`src/rtl/fetch_unit.sv`:
```
// Instruction fetch stage: owns the PC, issues one icache read at a time, buffers {pc, instr} for decode.
// Optional feature macro: COMPRESSED_FETCH_EN (16-bit compressed instructions, 2-byte PC granularity).
module fetch_unit #(
  parameter logic [31:0] RESET_VECTOR = 32'h0000_0000,
  parameter int          FIFO_DEPTH   = 4
) (
  input  logic        clk,
  input  logic        reset,
  output logic        icache_read_request,
  output logic [31:0] icache_addr,
  input  logic        icache_read_response,
  input  logic [31:0] icache_read_data,
  input  logic        redirect_valid,
  input  logic [31:0] redirect_pc,
  output logic        instr_valid,
  input  logic        instr_ready,
  output logic [31:0] instr,
  output logic [31:0] instr_pc
);

  localparam int PTR_W = (FIFO_DEPTH > 1) ? $clog2(FIFO_DEPTH) : 1;
  localparam int CNT_W = PTR_W + 1;

  typedef enum logic {S_RUN, S_DISCARD} state_t;

  state_t             r_state;
  state_t             w_state_nxt;
  logic [31:0]        r_pc;
  logic [31:0]        r_redir_q;
  logic [PTR_W-1:0]   r_wr_ptr;
  logic [PTR_W-1:0]   r_rd_ptr;
  logic [CNT_W-1:0]   r_count;
  logic [31:0]        r_mem_instr [FIFO_DEPTH];
  logic [31:0]        r_mem_pc    [FIFO_DEPTH];

  logic               w_req;
  logic               w_resp;
  logic               w_full;
  logic               w_push;
  logic               w_pop;
  logic [31:0]        w_step;
  logic [31:0]        w_data;
  logic [31:0]        w_tgt;
  logic [31:0]        w_addr;

`ifdef COMPRESSED_FETCH_EN
  assign w_step = (icache_read_data[1:0] == 2'b11) ? 32'd4 : 32'd2;
  assign w_data = (icache_read_data[1:0] == 2'b11) ? icache_read_data
                                                   : {16'h0000, icache_read_data[15:0]};
  assign w_tgt  = redirect_pc & 32'hFFFF_FFFE;
  assign w_addr = r_pc;
`else
  assign w_step = 32'd4;
  assign w_data = icache_read_data;
  assign w_tgt  = redirect_pc & 32'hFFFF_FFFC;
  assign w_addr = r_pc & 32'hFFFF_FFFC;
`endif

  assign w_full = (r_count == CNT_W'(FIFO_DEPTH));
  assign w_resp = w_req & icache_read_response;
  // A redirect flushes the buffer; any pop in that cycle is moot.
  assign w_push = (r_state == S_RUN) && w_resp && !redirect_valid;
  assign w_pop  = instr_ready && (r_count != '0) && !redirect_valid;

  always_ff @(posedge clk) begin
    if (reset) r_state <= S_RUN;
    else       r_state <= w_state_nxt;
  end

  // An outstanding request cannot be aborted, so a redirect without a response parks in DISCARD.
  always_comb begin
    w_state_nxt = r_state;
    case (r_state)
      S_RUN:     if (redirect_valid && w_req && !w_resp) w_state_nxt = S_DISCARD;
      S_DISCARD: if (w_resp) w_state_nxt = S_RUN;
      default:   w_state_nxt = S_RUN;
    endcase
  end

  always_comb begin
    w_req = 1'b0;
    case (r_state)
      S_RUN:     w_req = !w_full;
      S_DISCARD: w_req = 1'b1;
      default:   w_req = 1'b0;
    endcase
    if (reset) w_req = 1'b0;
  end

  assign icache_read_request = w_req;
  assign icache_addr         = w_addr;
  assign instr_valid         = !reset && (r_count != '0);
  assign instr               = r_mem_instr[r_rd_ptr];
  assign instr_pc            = r_mem_pc[r_rd_ptr];

  always_ff @(posedge clk) begin
    if (reset) begin
      r_pc     <= RESET_VECTOR;
      r_count  <= '0;
      r_wr_ptr <= '0;
      r_rd_ptr <= '0;
    end else begin
      case (r_state)
        S_RUN: begin
          if (redirect_valid) begin
            if (!(w_req && !w_resp)) r_pc <= w_tgt;
          end else if (w_resp) begin
            r_pc <= r_pc + w_step;
          end
        end
        S_DISCARD: begin
          if (w_resp) r_pc <= redirect_valid ? w_tgt : r_redir_q;
        end
        default: r_pc <= r_pc;
      endcase
      if (redirect_valid) begin
        r_count  <= '0;
        r_wr_ptr <= '0;
        r_rd_ptr <= '0;
      end else begin
        if (w_push) r_wr_ptr <= r_wr_ptr + 1'b1;
        if (w_pop)  r_rd_ptr <= r_rd_ptr + 1'b1;
        r_count <= r_count + CNT_W'(w_push) - CNT_W'(w_pop);
      end
    end
  end

  // Redirect target and buffer storage carry no reset; validity is tracked by state/count.
  always_ff @(posedge clk) begin
    if (redirect_valid) r_redir_q <= w_tgt;
    if (w_push) begin
      r_mem_instr[r_wr_ptr] <= w_data;
      r_mem_pc[r_wr_ptr]    <= r_pc;
    end
  end

endmodule

```
`config.mk`:
```
export PLATFORM = asap7
export DESIGN_NAME = fetch_unit
export DESIGN_NICKNAME = d
export VERILOG_FILES = /design/src/rtl/fetch_unit.sv
export SDC_FILE = /design/constraint.sdc
export NUM_CORES = 1
export LEC_CHECK = 0
export ABC_CLOCK_PERIOD_IN_PS = 540
export BUFFER_PORTS_ARGS = -buffer_cell BUFx2_ASAP7_75t_R
export CORE_ASPECT_RATIO = 0.9
export CORE_UTILIZATION = 54
export CORNER = WC
export CTS_CLUSTER_DIAMETER = 10
export CTS_CLUSTER_SIZE = 24
export DETAILED_ROUTE_END_ITERATION = 10
export GPL_TIMING_DRIVEN = 0
export PLACE_DENSITY = 0.89
export SYNTH_ARGS = -nofsm -noshare
export SYNTH_HDL_FRONTEND = slang
export SYNTH_SLANG_ARGS = --single-unit
```
`constraint.sdc`:
```
# times in ps, capacitances in fF
create_clock -name clk -period 540 [get_ports clk]
set_input_delay 27 -clock clk [delete_from_list [all_inputs] [get_ports clk]]
set_output_delay 27 -clock clk [all_outputs]
set_load 10 [all_outputs]
```
Word-level counts from Yosys, hierarchy flattened
Memory sizes are Yosys's and may differ from the RTL's. A register that Yosys moved wholly into a read port is not among the register bits.
Cells that the tools add are included.

word-level totals
  bits in registers = 72
  memory bits (writable) = 256
  input port bits = 69
  memories kept = 2

cells by class
  add/sub/neg operators = 5
  equality and inequality tests = 4
  multiplexer cells = 17
  bitwise logic cells = 2
  reduce and logical (&&, ||, !) cells = 15

memory list
  memory       depth  bits a word  rd ports  clocked after Yosys merged registers in  wr ports  RTL line  RTL
  r_mem_instr  4      32           1         1                                        1         33        logic [31:0] r_mem_instr [FIFO_DEPTH];
  r_mem_pc     4      32           1         1                                        1         34        logic [31:0] r_mem_pc [FIFO_DEPTH];

operators with widths
  cell                                                              count
  32-bit 2-to-1 mux                                                 5
  32-bit case mux with 2 select lines                               1
  32-bit by 3-bit adder with 32-bit output (second input constant)  1
  1-bit logical AND                                                 8
  2-bit 2-to-1 mux                                                  4
  3-bit != test (second input constant)                             2
  1-bit 2-to-1 mux                                                  5
  2-bit by 1-bit adder with 2-bit output (second input constant)    2
  1-bit logical NOT                                                 4
  1-bit case mux with 2 select lines                                2
  3-bit by 1-bit adder with 3-bit output                            1
  3-bit equality test (second input constant)                       1
  3-bit AND reduction                                               1
  3-bit nonzero test                                                1
  3-bit by 1-bit subtractor with 3-bit output                       1
  2-bit by 1-bit != test with 1-bit output (second input constant)  1
  2-bit OR reduction                                                1
  1-bit bitwise AND                                                 1
  1-bit inverter                                                    1

Logic depth before layout (Yosys ltp)
Gate-level depths: netlist (run 1).

  depth after elaboration = 10
  mapped depth = 11

Least setup slack after synthesis (run 1)
No wires, ideal clock.

  path kind = register -> register
  from = reg r_count[1]
  to = reg r_count[2]
  library setup time = 28.3 ps
  data arrival time = 561.0 ps
  data required time = 511.7 ps
  slack = -49.3 ps
  stages on the path, launching flop included = 11
  buffers on the path = 1
  clock period less this slack = 589.3 ps
  cell sequence = DFFHQNx1 > NAND2x1 > OA31x2 > AND3x1 > OR3x1 > BUFx2 > AOI21x1 > FAx1 > XNOR2x2 > XNOR2x2 > AND2x2

on the way
  longest elaborated chain between the ends = 9
  elaborated cells on any way between the ends = 12
  those cells by class = add/sub (2); eq/ne (1); mux (2); bitwise (1); reduce/logical (6)

RTL lines
  element                                      RTL line  RTL
  from (decl)                                  32        logic [CNT_W-1:0] r_count;
  from (signal assigned)                       123       r_count <= r_count + CNT_W'(w_push) - CNT_W'(w_pop);
  3-bit equality test                          59        assign w_full = (r_count == CNT_W'(FIFO_DEPTH));
  1-bit logical NOT                            83        S_RUN: w_req = !w_full;
  1-bit case mux with 2 select lines           82        case (r_state)
  1-bit 2-to-1 mux                             87        if (reset) w_req = 1'b0;
  net icache_read_request                      9         output logic icache_read_request,
  1-bit bitwise AND                            60        assign w_resp = w_req & icache_read_response;
  1-bit logical AND (2 in series)              62        assign w_push = (r_state == S_RUN) && w_resp && !redirect_valid;
  3-bit by 1-bit adder with 3-bit output       123
  3-bit by 1-bit subtractor with 3-bit output  123

The timed path passes the listed nets, and every way through them passes these cells.
A chain may end at the register's enable or synchronous reset.

Worst setup path after layout (run 1)
  from = reg r_count[2]
  to = mem r_mem_pc[1][30]

on the way
  longest elaborated chain between the ends = 9

RTL lines
  element                                 RTL line  RTL
  3-bit equality test                     59
  1-bit logical NOT                       83
  1-bit case mux with 2 select lines      82
  1-bit 2-to-1 mux                        87
  1-bit bitwise AND                       60
  1-bit logical AND (2 in series)         62
  1-bit 2-to-1 mux                        131       if (w_push) begin
  1-bit 2-to-1 mux (implied by the code)  133       r_mem_pc[r_wr_ptr] <= r_pc;
  to (decl)                               34

Every way passes these cells.

==> results of run 1 <==
per-stage QoR:
stage | worst slack [ps] | hold WS, ps
after CTS | 0.0272 | 5.73
after detailed placement | -31.3 | 69.0
after floorplan | -21.7 | 39.0
after global placement | -30.1 | 68.1
final | -3.47 | 12.0
after global routing | -13.3 | 7.35
flip-flops by register name (all words and copies together) (netlist names), named ones only:
name,count
r_mem_instr,128
r_mem_pc,128
r_pc,32
r_redir_q,32
r_count,3
r_rd_ptr,2
r_wr_ptr,2
r_state,1
critical path: stages (launching register included):
cell and delay, ps:
DFFHQNx1 96, INVx1 26, AND4x1 31, OR5x1 81
BUFx2 56, OR2x2 44, BUFx2 46, BUFx2 66
NAND2x1 30, OA21x2 36
metal layers:
| metal | vias up | GRT usage (%) | wire [um] |
|---|---|---|---|
| M1 | 6651 | - | - |
| M2 | 9343 | 28.8 | 1860 |
| M3 | 1437 | 26.4 | 2640 |
| M4 | 190 | 3.08 | 728 |
| M5 | 2 | 2.54 | 169 |
| M6 | 0 | 0 | 0 |
| M7 | - | 0.0900 | 0 |
worst max path at each step:
stage                                      from                         to  slack, ps  cells after the start
after floorplan           r_count[1]$_SDFF_PP0_      r_count[2]$_SDFF_PP0_        -22                     10
after global placement     r_pc[3]$_SDFFE_PP0P_      r_pc[28]$_SDFFE_PP0P_        -30                      8
after detailed placement   r_pc[3]$_SDFFE_PP0P_      r_pc[28]$_SDFFE_PP0P_        -31                      8
after CTS                 r_count[1]$_SDFF_PP0_      r_count[2]$_SDFF_PP0_       0.03                     10
after global routing      r_count[2]$_SDFF_PP0_   r_mem_pc[1][4]$_DFFE_PP_        -13                      9
final                     r_count[2]$_SDFF_PP0_  r_mem_pc[1][30]$_DFFE_PP_         -3                      9
power by group through the flow:
stage | combinational [mW] | clock [mW] | sequential (mW)
5_1_grt | 0.417 | 0.383 | 0.694
4_1_cts | 0.400 | 0.368 | 0.691
3_3_place_gp | 0.373 | 0 | 0.710
3_5_place_dp | 0.377 | 0 | 0.711
2_1_floorplan | 0.308 | 0 | 0.707
6_report | 0.404 | 0.370 | 0.691
kinds of logic (layout without fill, tap and decap cells):
group	Yosys count	after routing
AOI/OAI and AO/OA	585	585
xor gates and xnor gates	5	5
adders and majority gates	1	1
buffers and inverters	361	752
and+or+nand+nor	525	525
other	1	2
DFF	330	330
what timing repair did:
| item | 4_1_cts | 5_1_grt |
|---|---|---|
| hold buffers | 190 | 0 |
| resized for setup | 19 | 22 |
| endpoints found under the setup margin | 121 | 172 |
| setup buffers | 6 | 14 |
| endpoints found under the hold margin | 185 | 0 |
| pin swaps | 1 | 4 |
cell usage after synthesis, types with 6 or more instances:
master    count
INVx1       168
AOI21x1      16
OAI21x1      18
NAND2x1     198
AOI221x1      6
OA211x2      72
OA21x2      161
AND3x1       12
AND2x2       78
AO21x1      297
OR3x1        53
DFFHQNx1    330
OR2x2        11
BUFx2       187
AO32x1        6
OR4x1        19
NOR2x1      147
cell type report:
type | instances | area, sq um | area share [%]
multi-input combinational | 1116 | 106 | 40.4
sequential | 330 | 96.2 | 36.7
timing repair buffer | 370 | 27.0 | 10.3
buffer | 190 | 14.8 | 5.63
inverter | 171 | 7.57 | 2.89
clock buffer | 19 | 5.66 | 2.16
tap | 142 | 4.14 | 1.58
clock inverter | 2 | 0.758 | 0.289
tie | 2 | 0.0875 | 0.0334
==> flow_metrics.py, run 1 <==
metrics = {
    "status": {
        "outcome": "finished, violations left",
        "violations": "negative setup slack",
    },
    "setup_path": {
        "start_kind": "flop",
        "r2r-start": "r_count[2]$_SDFF_PP0_",
        "worstPathMaxFanout": 10,
        "crit_required_ps": 640,
        "reg2reg_to": "r_mem_pc[1][30]$_DFFE_PP_",
        "worstPathArrival_ps": 643,
        "reg2reg_slack_ps": -3,
        "r2r_cells": 9,
        "cp-end-kind": "flop",
        "path_class": "reg2reg",
    },
    "drt": {
        "vias": 17623,
        "drt_iter0_drc": 360,
        "drcViolationCount": 0,
        "dr.pass1.iters": 4,
        "drtAntennaViolNets": 0,
        "routed_via_density": 7.52,
        "wire_per_inst_um": 2.30,
        "totalWireLength_um": 5390,
    },
    "sta": {
        "fmax_mhz": 1840,
        "slew_headroom_pct": 61.1,
        "finClkSkew_ps": 12.0,
        "drv_slew": 0,
        "tns_ps": -3.47,
        "fin_ws_ps": -3.47,
        "finalHoldViolCount": 0,
        "worstMarginPinSlew_ps": 125,
        "min_period_ps": 543,
        "setup_viol": 1,
        "fin_crit_sh_pct": 101,
        "rsz0062_at_grt": "yes",
    },
    "layout": {
        "drive_gt1_share_pct": 41.6,
        "layout_common_cells": "BUFx2 (530), DFFHQNx1 (330), AO21x1 (297), NAND2x1 (198), INVx1 (167)",
        "area_growth_pct": 17.2,
        "n_fill_cell": 1878,
        "fin_nets": 2269,
        "final_util_pct": 63.9,
        "layout_commonest_cell": "BUFx2",
        "stdcell_area_sq_um": 262,
        "fin_cells": 2342,
        "n_antenna_cell": 0,
    },
    "cts": {
        "cts_buffers": 18,
        "clk_path_buf_depth": 3,
        "cts_tree": "built",
        "clock-sinks": 330,
        "h-tree-depth": 1,
        "clkTransAtPathRegs_ps": 24,
        "cts_root_buffer": "BUFx8",
        "clkLatencyLatePin_ps": 126,
    },
    "pwr": {
        "swShare_pct": 31.3,
        "vdd_drop_max_v": 0.00311,
        "power_mw": 1.46,
        "intPower_mw": 1.00,
        "p_leak_nw": 3510,
        "power.switching_uw": 459,
        "clock_power_share_pct": 25.2,
        "p_comb_share_pct": 27.6,
        "seqPwrFrac_pct": 47.2,
        "p_per_area_nw_per_um2": 5590,
    },
    "synthesis": {
        "ys_seq_elements": 330,
        "synth_xor_area_share_pct": 0.359,
        "netlist.area_leader.share_pct": 43.1,
        "yosys_warnings": 1,
        "syn-cell-area_sq_um": 224,
        "yosys.area_share.simple_pct": 20.8,
        "synth_adder_area_share_pct": 0.0913,
        "synth_area_leaders": "DFFHQNx1 (43%), AO21x1 (12%), NAND2x1 (7.7%)",
        "synthFlopType": "DFFHQNx1",
        "synth_cell_types": 33,
        "synth_area_leader_cell": "DFFHQNx1",
        "synth_seq_area_share_pct": 43.1,
        "synthArstFlopShare_pct": 0,
        "synth_comb_area_leader": "compound AO/OA/AOI/OAI gates",
        "synth_cells": 1808,
        "synth-compound-area-share_pct": 26.1,
        "synth_area_per_cell_sq_um": 0.124,
    },
    "die": {
        "die_x_um": 23.4,
        "die_y_um": 21.3,
        "initial_core_util_pct": 54.5,
        "rows": 71,
        "core_area_sq_um": 410,
        "dieArea_sq_um": 499,
        "ios": 167,
    },
    "global_routing": {
        "grt_pass1_vias": 16160,
        "grtUsageTotal_pct": 12.6,
        "grt_pass1_wl_um": 8240,
        "grt_start_max_net_pins": 25,
        "overflow": 0,
    },
    "min_path": {
        "worstHoldPathCells": 4,
        "min_to": "r_pc[28]$_SDFFE_PP0P_",
        "hold_start": "reset",
        "hp-class": "in2reg",
    },
    "placement": {
        "io_buffers": 160,
        "hpwl_um": 3750,
        "dp_cells": 2111,
        "post_dp_cell_area_sq_um": 239,
        "gp_congestion": 0.606,
    },
    "flow_run": {
        "drv_cap": 0,
    },
}
Note: power is estimated with default switching activity, not from simulation.
==> inputs of run 2 (changes only) <==
--- a/config.mk
+++ b/config.mk
@@ -6,13 +6,13 @@
 export NUM_CORES = 1
 export LEC_CHECK = 0
 export ABC_CLOCK_PERIOD_IN_PS = 540
-export BUFFER_PORTS_ARGS = -buffer_cell BUFx2_ASAP7_75t_R
 export CORE_ASPECT_RATIO = 0.9
-export CORE_UTILIZATION = 54
+export CORE_UTILIZATION = 57
 export CORNER = WC
 export CTS_CLUSTER_DIAMETER = 10
 export CTS_CLUSTER_SIZE = 24
 export DETAILED_ROUTE_END_ITERATION = 10
+export DONT_BUFFER_PORTS = 1
 export GPL_TIMING_DRIVEN = 0
 export PLACE_DENSITY = 0.89
 export SYNTH_ARGS = -nofsm -noshare
==> run 2 against run 1 <==
The flow still finishes with violations (negative setup slack); fmax decreased by 0.43%; power decreased by 8.3%; clock skew increased by 2.0 ps; non-clock buffer count decreased by 48; cell area decreased by 1.8%; die area decreased by 4.8%; critical endpoint is now r_count[2]$_SDFF_PP0_.
==> flow_metrics.py, run 2 (synthesis gave the netlist of run 1 again) <==
metrics = {
    "status": {
        "outcome": "finished, violations left",
        "violations": "negative setup slack",
    },
    "sta": {
        "fin_ws_ps": -5.80,
        "setup_viol": 3,
        "rsz0062_at_grt": "yes",
        "fmax_mhz": 1830,
        "min_period_ps": 546,
        "slew_headroom_pct": 56.2,
        "finClkSkew_ps": 14.0,
        "drv_slew": 0,
        "worstMarginPinSlew_ps": 140,
        "fin_crit_sh_pct": 101,
        "finalHoldViolCount": 0,
        "tns_ps": -8.75,
    },
    "drt": {
        "drtAntennaViolNets": 0,
        "drcViolationCount": 0,
        "wire_per_inst_um": 2.43,
        "routed_via_density": 7.72,
        "drt_iter0_drc": 457,
        "dr.pass1.iters": 4,
        "totalWireLength_um": 5570,
        "vias": 17676,
    },
    "die": {
        "dieArea_sq_um": 475,
        "initial_core_util_pct": 57.6,
        "rows": 69,
        "core_area_sq_um": 388,
        "ios": 167,
        "die_y_um": 20.8,
        "die_x_um": 22.9,
    },
    "pwr": {
        "vdd_drop_max_v": 0.00287,
        "p_per_area_nw_per_um2": 5220,
        "p_leak_nw": 3420,
        "power_mw": 1.34,
    },
    "cts": {
        "clock-sinks": 330,
        "clkLatencyLatePin_ps": 142,
        "clk_path_buf_depth": 3,
        "cts_root_buffer": "BUFx4",
        "clkTransAtPathRegs_ps": 39,
        "cts_tree": "built",
        "h-tree-depth": 1,
        "cts_buffers": 18,
    },
    "layout": {
        "drive_gt1_share_pct": 43.3,
        "final_util_pct": 66.3,
        "area_growth_pct": 15.1,
        "layout_common_cells": "BUFx2 (463), DFFHQNx1 (329), AO21x1 (233), NAND2x1 (197), INVx1 (168)",
        "n_antenna_cell": 0,
        "fin_nets": 2221,
        "layout_commonest_cell": "BUFx2",
        "reg_top3": "r_mem_instr (128), r_mem_pc (128)",
    },
    "setup_path": {
        "path_class": "reg2reg",
        "worstPathMaxFanout": 6,
        "cp-end-kind": "flop",
        "startpoint": "r_state$_SDFF_PP0_",
        "worstPathArrival_ps": 672,
        "start_kind": "flop",
        "r2r-start": "r_state$_SDFF_PP0_",
        "crit_required_ps": 666,
    },
    "min_path": {
        "hold_start": "instr_ready",
        "hp-class": "in2reg",
    },
    "global_routing": {
        "grt_start_max_net_pins": 25,
        "grt_pass1_wl_um": 8440,
        "overflow": 0,
        "grtUsageTotal_pct": 13.6,
        "grt_pass1_vias": 15881,
    },
    "placement": {
        "pre_cts_slack_ps": -54.1,
        "gp_congestion": 0.594,
        "hpwl_um": 3580,
        "io_buffers": 0,
    },
    "flow_run": {
        "drv_cap": 0,
    },
}
==> run 2: cell types whose count changed in the layout (fill, tap and decap cells not counted), moves of 12 or more <==
cell and change:
BUFx2 -67, AO21x1 -64, AO21x2 +64, BUFx16f -16
BUFx8 +13, BUFx3 +12
==> run 2: path summary, 6_finish.rpt <==
check	endpoint	slack, ps	cells after the start
worst max-delay path	r_count[2]$_SDFF_PP0_	-6	10
worst min-delay path	r_rd_ptr[1]$_SDFFE_PP0P_	5	5
worst min register to register	r_redir_q[1]$_DFF_P_	76	1
worst max register to register	r_count[2]$_SDFF_PP0_	-6	10
==> run 2: critical path: stages, from the launching register on <==
cell and delay [ps]:
DFFHQNx1 87, BUFx6f 32, INVx5 9, OA31x2 76
AND3x4 68, OR3x1 53, BUFx3 34, FAx1 34
XNOR2x2 63, XNOR2x2 43, AND2x2 28
==> run 2: repair_timing <==
item	4_1_cts	5_1_grt
endpoints found under the setup margin	252	237
hold endpoints to repair	198	5
gates resized for setup	98	36
setup buffers	13	10
hold buffers	297	3
pin swaps	9	9
==> run 2: layer usage <==
metal / global-route usage (%) / vias up / wire length (um)
M4: 3.31 / 176 / 802
M2: 31.4 / 9353 / 1850
M5: 3.12 / 0 / 193
M3: 28.3 / 1592 / 2720
M1: - / 6555 / -
M6: 0 / 0 / 0
M7: 0 / - / 0
==> run 2: layout make-up <==
cell class	instances	area, sq um
inverter	171	7.58
tie	2	0.0875
buffer	189	15.2
fill	1644	131
clock inverter	2	0.598
multi-input combinational	1116	107
clock buffer	19	3.11
timing repair buffer	323	23.6
tap	138	4.02
sequential	330	96.2
==> run 2: report_power, final <==
part           internal, mW  total [mW]  switching (mW)
clock network        0.0915       0.266           0.174
registers             0.654       0.687          0.0321
logic                 0.155       0.390           0.233
total                 0.900        1.34           0.440
==> run 2: metrics by stage <==
step                hold WS [ps]  cells  cell area [sq um]
floorplan                   39.0   1809                224
global placement            39.7   1947                228
detailed placement          40.1   1947                228
CTS                       0.0229   2277                256
global route                1.63   2290                257
finish                      5.08   2290                257
==> inputs of run 3 (changes only) <==
--- a/config.mk
+++ b/config.mk
@@ -14,7 +14,7 @@
 export DETAILED_ROUTE_END_ITERATION = 10
 export DONT_BUFFER_PORTS = 1
 export GPL_TIMING_DRIVEN = 0
-export PLACE_DENSITY = 0.89
+export PLACE_DENSITY = 0.78
 export SYNTH_ARGS = -nofsm -noshare
 export SYNTH_HDL_FRONTEND = slang
 export SYNTH_SLANG_ARGS = --single-unit
==> run 3 against run 2 <==
Flip-flop and latch count did not move; the flow still finishes with violations (negative setup slack); critical path type unchanged; clock skew rose by 0.15 ps; clock power barely moved; via count fell by 2.3%; power barely moved.
==> flow_metrics.py, run 3 (synthesis gave the netlist of run 1 again) <==
metrics = {
    "status": {
        "outcome": "finished, violations left",
        "violations": "negative setup slack",
    },
    "drt": {
        "totalWireLength_um": 5420,
        "wire_per_inst_um": 2.36,
        "dr.pass1.iters": 4,
        "routed_via_density": 7.51,
        "drt_iter0_drc": 408,
        "drtAntennaViolNets": 0,
        "drcViolationCount": 0,
        "vias": 17265,
    },
    "die": {
        "ios": 167,
        "initial_core_util_pct": 57.6,
        "core_area_sq_um": 388,
        "dieArea_sq_um": 475,
        "rows": 69,
        "die_x_um": 22.9,
        "die_y_um": 20.8,
    },
    "layout": {
        "fin_nets": 2230,
        "multi_input_comb_area_sq_um": 107,
        "reg_top3": "r_mem_instr (128), r_mem_pc (128)",
        "n_antenna_cell": 0,
        "layout_commonest_cell": "BUFx2",
        "drive_gt1_share_pct": 43.6,
        "seqCellArea_sq_um": 96.2,
        "layout_common_cells": "BUFx2 (470), DFFHQNx1 (330), AO21x1 (233), NAND2x1 (197), INVx1 (167)",
        "area_growth_pct": 15.7,
        "n_fill_cell": 1888,
        "stdcell_area_sq_um": 259,
    },
    "global_routing": {
        "grtUsageTotal_pct": 13.3,
        "grt_pass1_vias": 15554,
        "grt_start_max_net_pins": 25,
        "grt_pass1_wl_um": 8230,
        "overflow": 0,
    },
    "pwr": {
        "p_per_area_nw_per_um2": 5190,
        "power_mw": 1.34,
        "p_leak_nw": 3460,
        "vdd_drop_max_v": 0.00244,
    },
    "sta": {
        "slew_headroom_pct": 61.4,
        "fmax_mhz": 1820,
        "setup_viol": 2,
        "worstMarginPinSlew_ps": 123,
        "fin_crit_sh_pct": 102,
        "drv_slew": 0,
        "finClkSkew_ps": 14.1,
        "finalHoldViolCount": 0,
        "rsz0062_at_grt": "yes",
        "tns_ps": -12.6,
        "fin_ws_ps": -9.24,
        "min_period_ps": 549,
    },
    "setup_path": {
        "cp-end-kind": "flop",
        "crit_path_frequent_cell": "XNOR2x2",
        "path_class": "reg2reg",
        "reg2reg_slack_ps": -9,
        "crit_family": "simple AND/OR/NAND/NOR gates",
        "r2r-start": "r_count[0]$_SDFF_PP0_",
        "worstPathArrival_ps": 678,
        "slowest_stage": "OA31x2",
        "start_kind": "flop",
        "critPathBufInv": 0,
        "worstPathMaxFanout": 5,
        "critPathMaxStageDelay_ps": 98,
        "crit_required_ps": 669,
        "r2r_cells": 9,
        "reg2reg_to": "r_count[2]$_SDFF_PP0_",
        "cp_cell_sequence": "NAND2x1 -> OA31x2 -> AND3x4 -> OR3x1 -> AOI21x1 -> FAx1 -> XNOR2x2 -> XNOR2x2 -> AND2x2",
    },
    "cts": {
        "clkLatencyLatePin_ps": 146,
        "clk_path_buf_depth": 3,
        "cts_tree": "built",
        "cts_buffers": 18,
        "clock-sinks": 330,
        "clkTransAtPathRegs_ps": 38,
        "h-tree-depth": 1,
        "cts_root_buffer": "BUFx4",
    },
    "min_path": {
        "worstHoldPathCells": 6,
        "hp-class": "in2reg",
        "min_to": "r_state$_SDFF_PP0_",
        "hold_start": "icache_read_response",
    },
    "placement": {
        "hpwl_um": 3650,
        "io_buffers": 0,
        "gp_congestion": 0.602,
        "post_dp_cell_area_sq_um": 228,
    },
    "flow_run": {
        "drv_cap": 0,
    },
}
run 3: layout make-up:
class / instances / share of cell area, %
flip-flops and latches: 330 / 37.2
well taps: 138 / 1.56
tie cells: 2 / 0.0338
multi-input cells: 1116 / 41.3
inverters: 171 / 2.94
repair buffers: 333 / 9.45
plain buffers: 188 / 5.96
clock buffers: 20 / 1.23
clock inverters: 2 / 0.293
run 3: power by group:
| part | switching (mW) | internal, mW |
|---|---|---|
| combinational | 0.230 | 0.156 |
| sequential | 0.0316 | 0.654 |
| clock | 0.175 | 0.0927 |
| total | 0.437 | 0.902 |
run 3: worst register-to-register path, stage delays in order, from the launching register on:
cell and delay [ps]:
DFFHQNx1 96, NAND2x1 33, OA31x2 98, AND3x4 65
OR3x1 41, AOI21x1 29, FAx1 41, XNOR2x2 64
XNOR2x2 42, AND2x2 27
run 3: repair_timing:
| action | 4_1_cts | 5_1_grt |
|---|---|---|
| hold buffers | 307 | 0 |
| hold endpoints to repair | 198 | 0 |
| gates resized for setup | 107 | 39 |
| setup buffers | 10 | 14 |
| pin swaps | 7 | 11 |
| gates cloned | 0 | 2 |
| endpoints found under the setup margin | 246 | 264 |
run 3: how the worst max path moves through the flow:
| stage | cells after the start | from | slack, ps | to |
|---|---|---|---|---|
| 2_1_floorplan | 10 | r_count[1]$_SDFF_PP0_ | -22 | r_count[2]$_SDFF_PP0_ |
| 3_3_place_gp | 9 | r_state$_SDFF_PP0_ | -49 | r_mem_pc[0][14]$_DFFE_PP_ |
| 3_5_place_dp | 11 | r_state$_SDFF_PP0_ | -53 | r_count[2]$_SDFF_PP0_ |
| 4_1_cts | 10 | r_state$_SDFF_PP0_ | -17 | r_count[2]$_SDFF_PP0_ |
| 5_1_grt | 9 | r_count[1]$_SDFF_PP0_ | -21 | r_count[2]$_SDFF_PP0_ |
| 6_report | 9 | r_count[0]$_SDFF_PP0_ | -9 | r_count[2]$_SDFF_PP0_ |
run 3: metal layers:
metal / track usage, % / wire length, um / vias to the layer above / share of wire (%)
M7: 0 / 0 / - / 0
M6: 0 / 2 / 0 / 0.037
M5: 2.09 / 145 / 4 / 2.7
M4: 3.90 / 717 / 172 / 13
M3: 26.8 / 2550 / 1293 / 47
M2: 32.0 / 2000 / 9222 / 37
M1: - / - / 6574 / -
run 3: stage by stage:
step                      worst slack [ps]  hold WS [ps]  util, %  instances
after floorplan                      -21.7          39.0        -       1809
after global placement               -48.7          39.8     58.6       1947
after detailed placement             -53.4          40.3     58.6       1947
after CTS                            -16.9          3.83     66.0       2285
after global routing                 -21.2          3.14     66.6       2300
final                                -9.24          14.2     66.6       2300
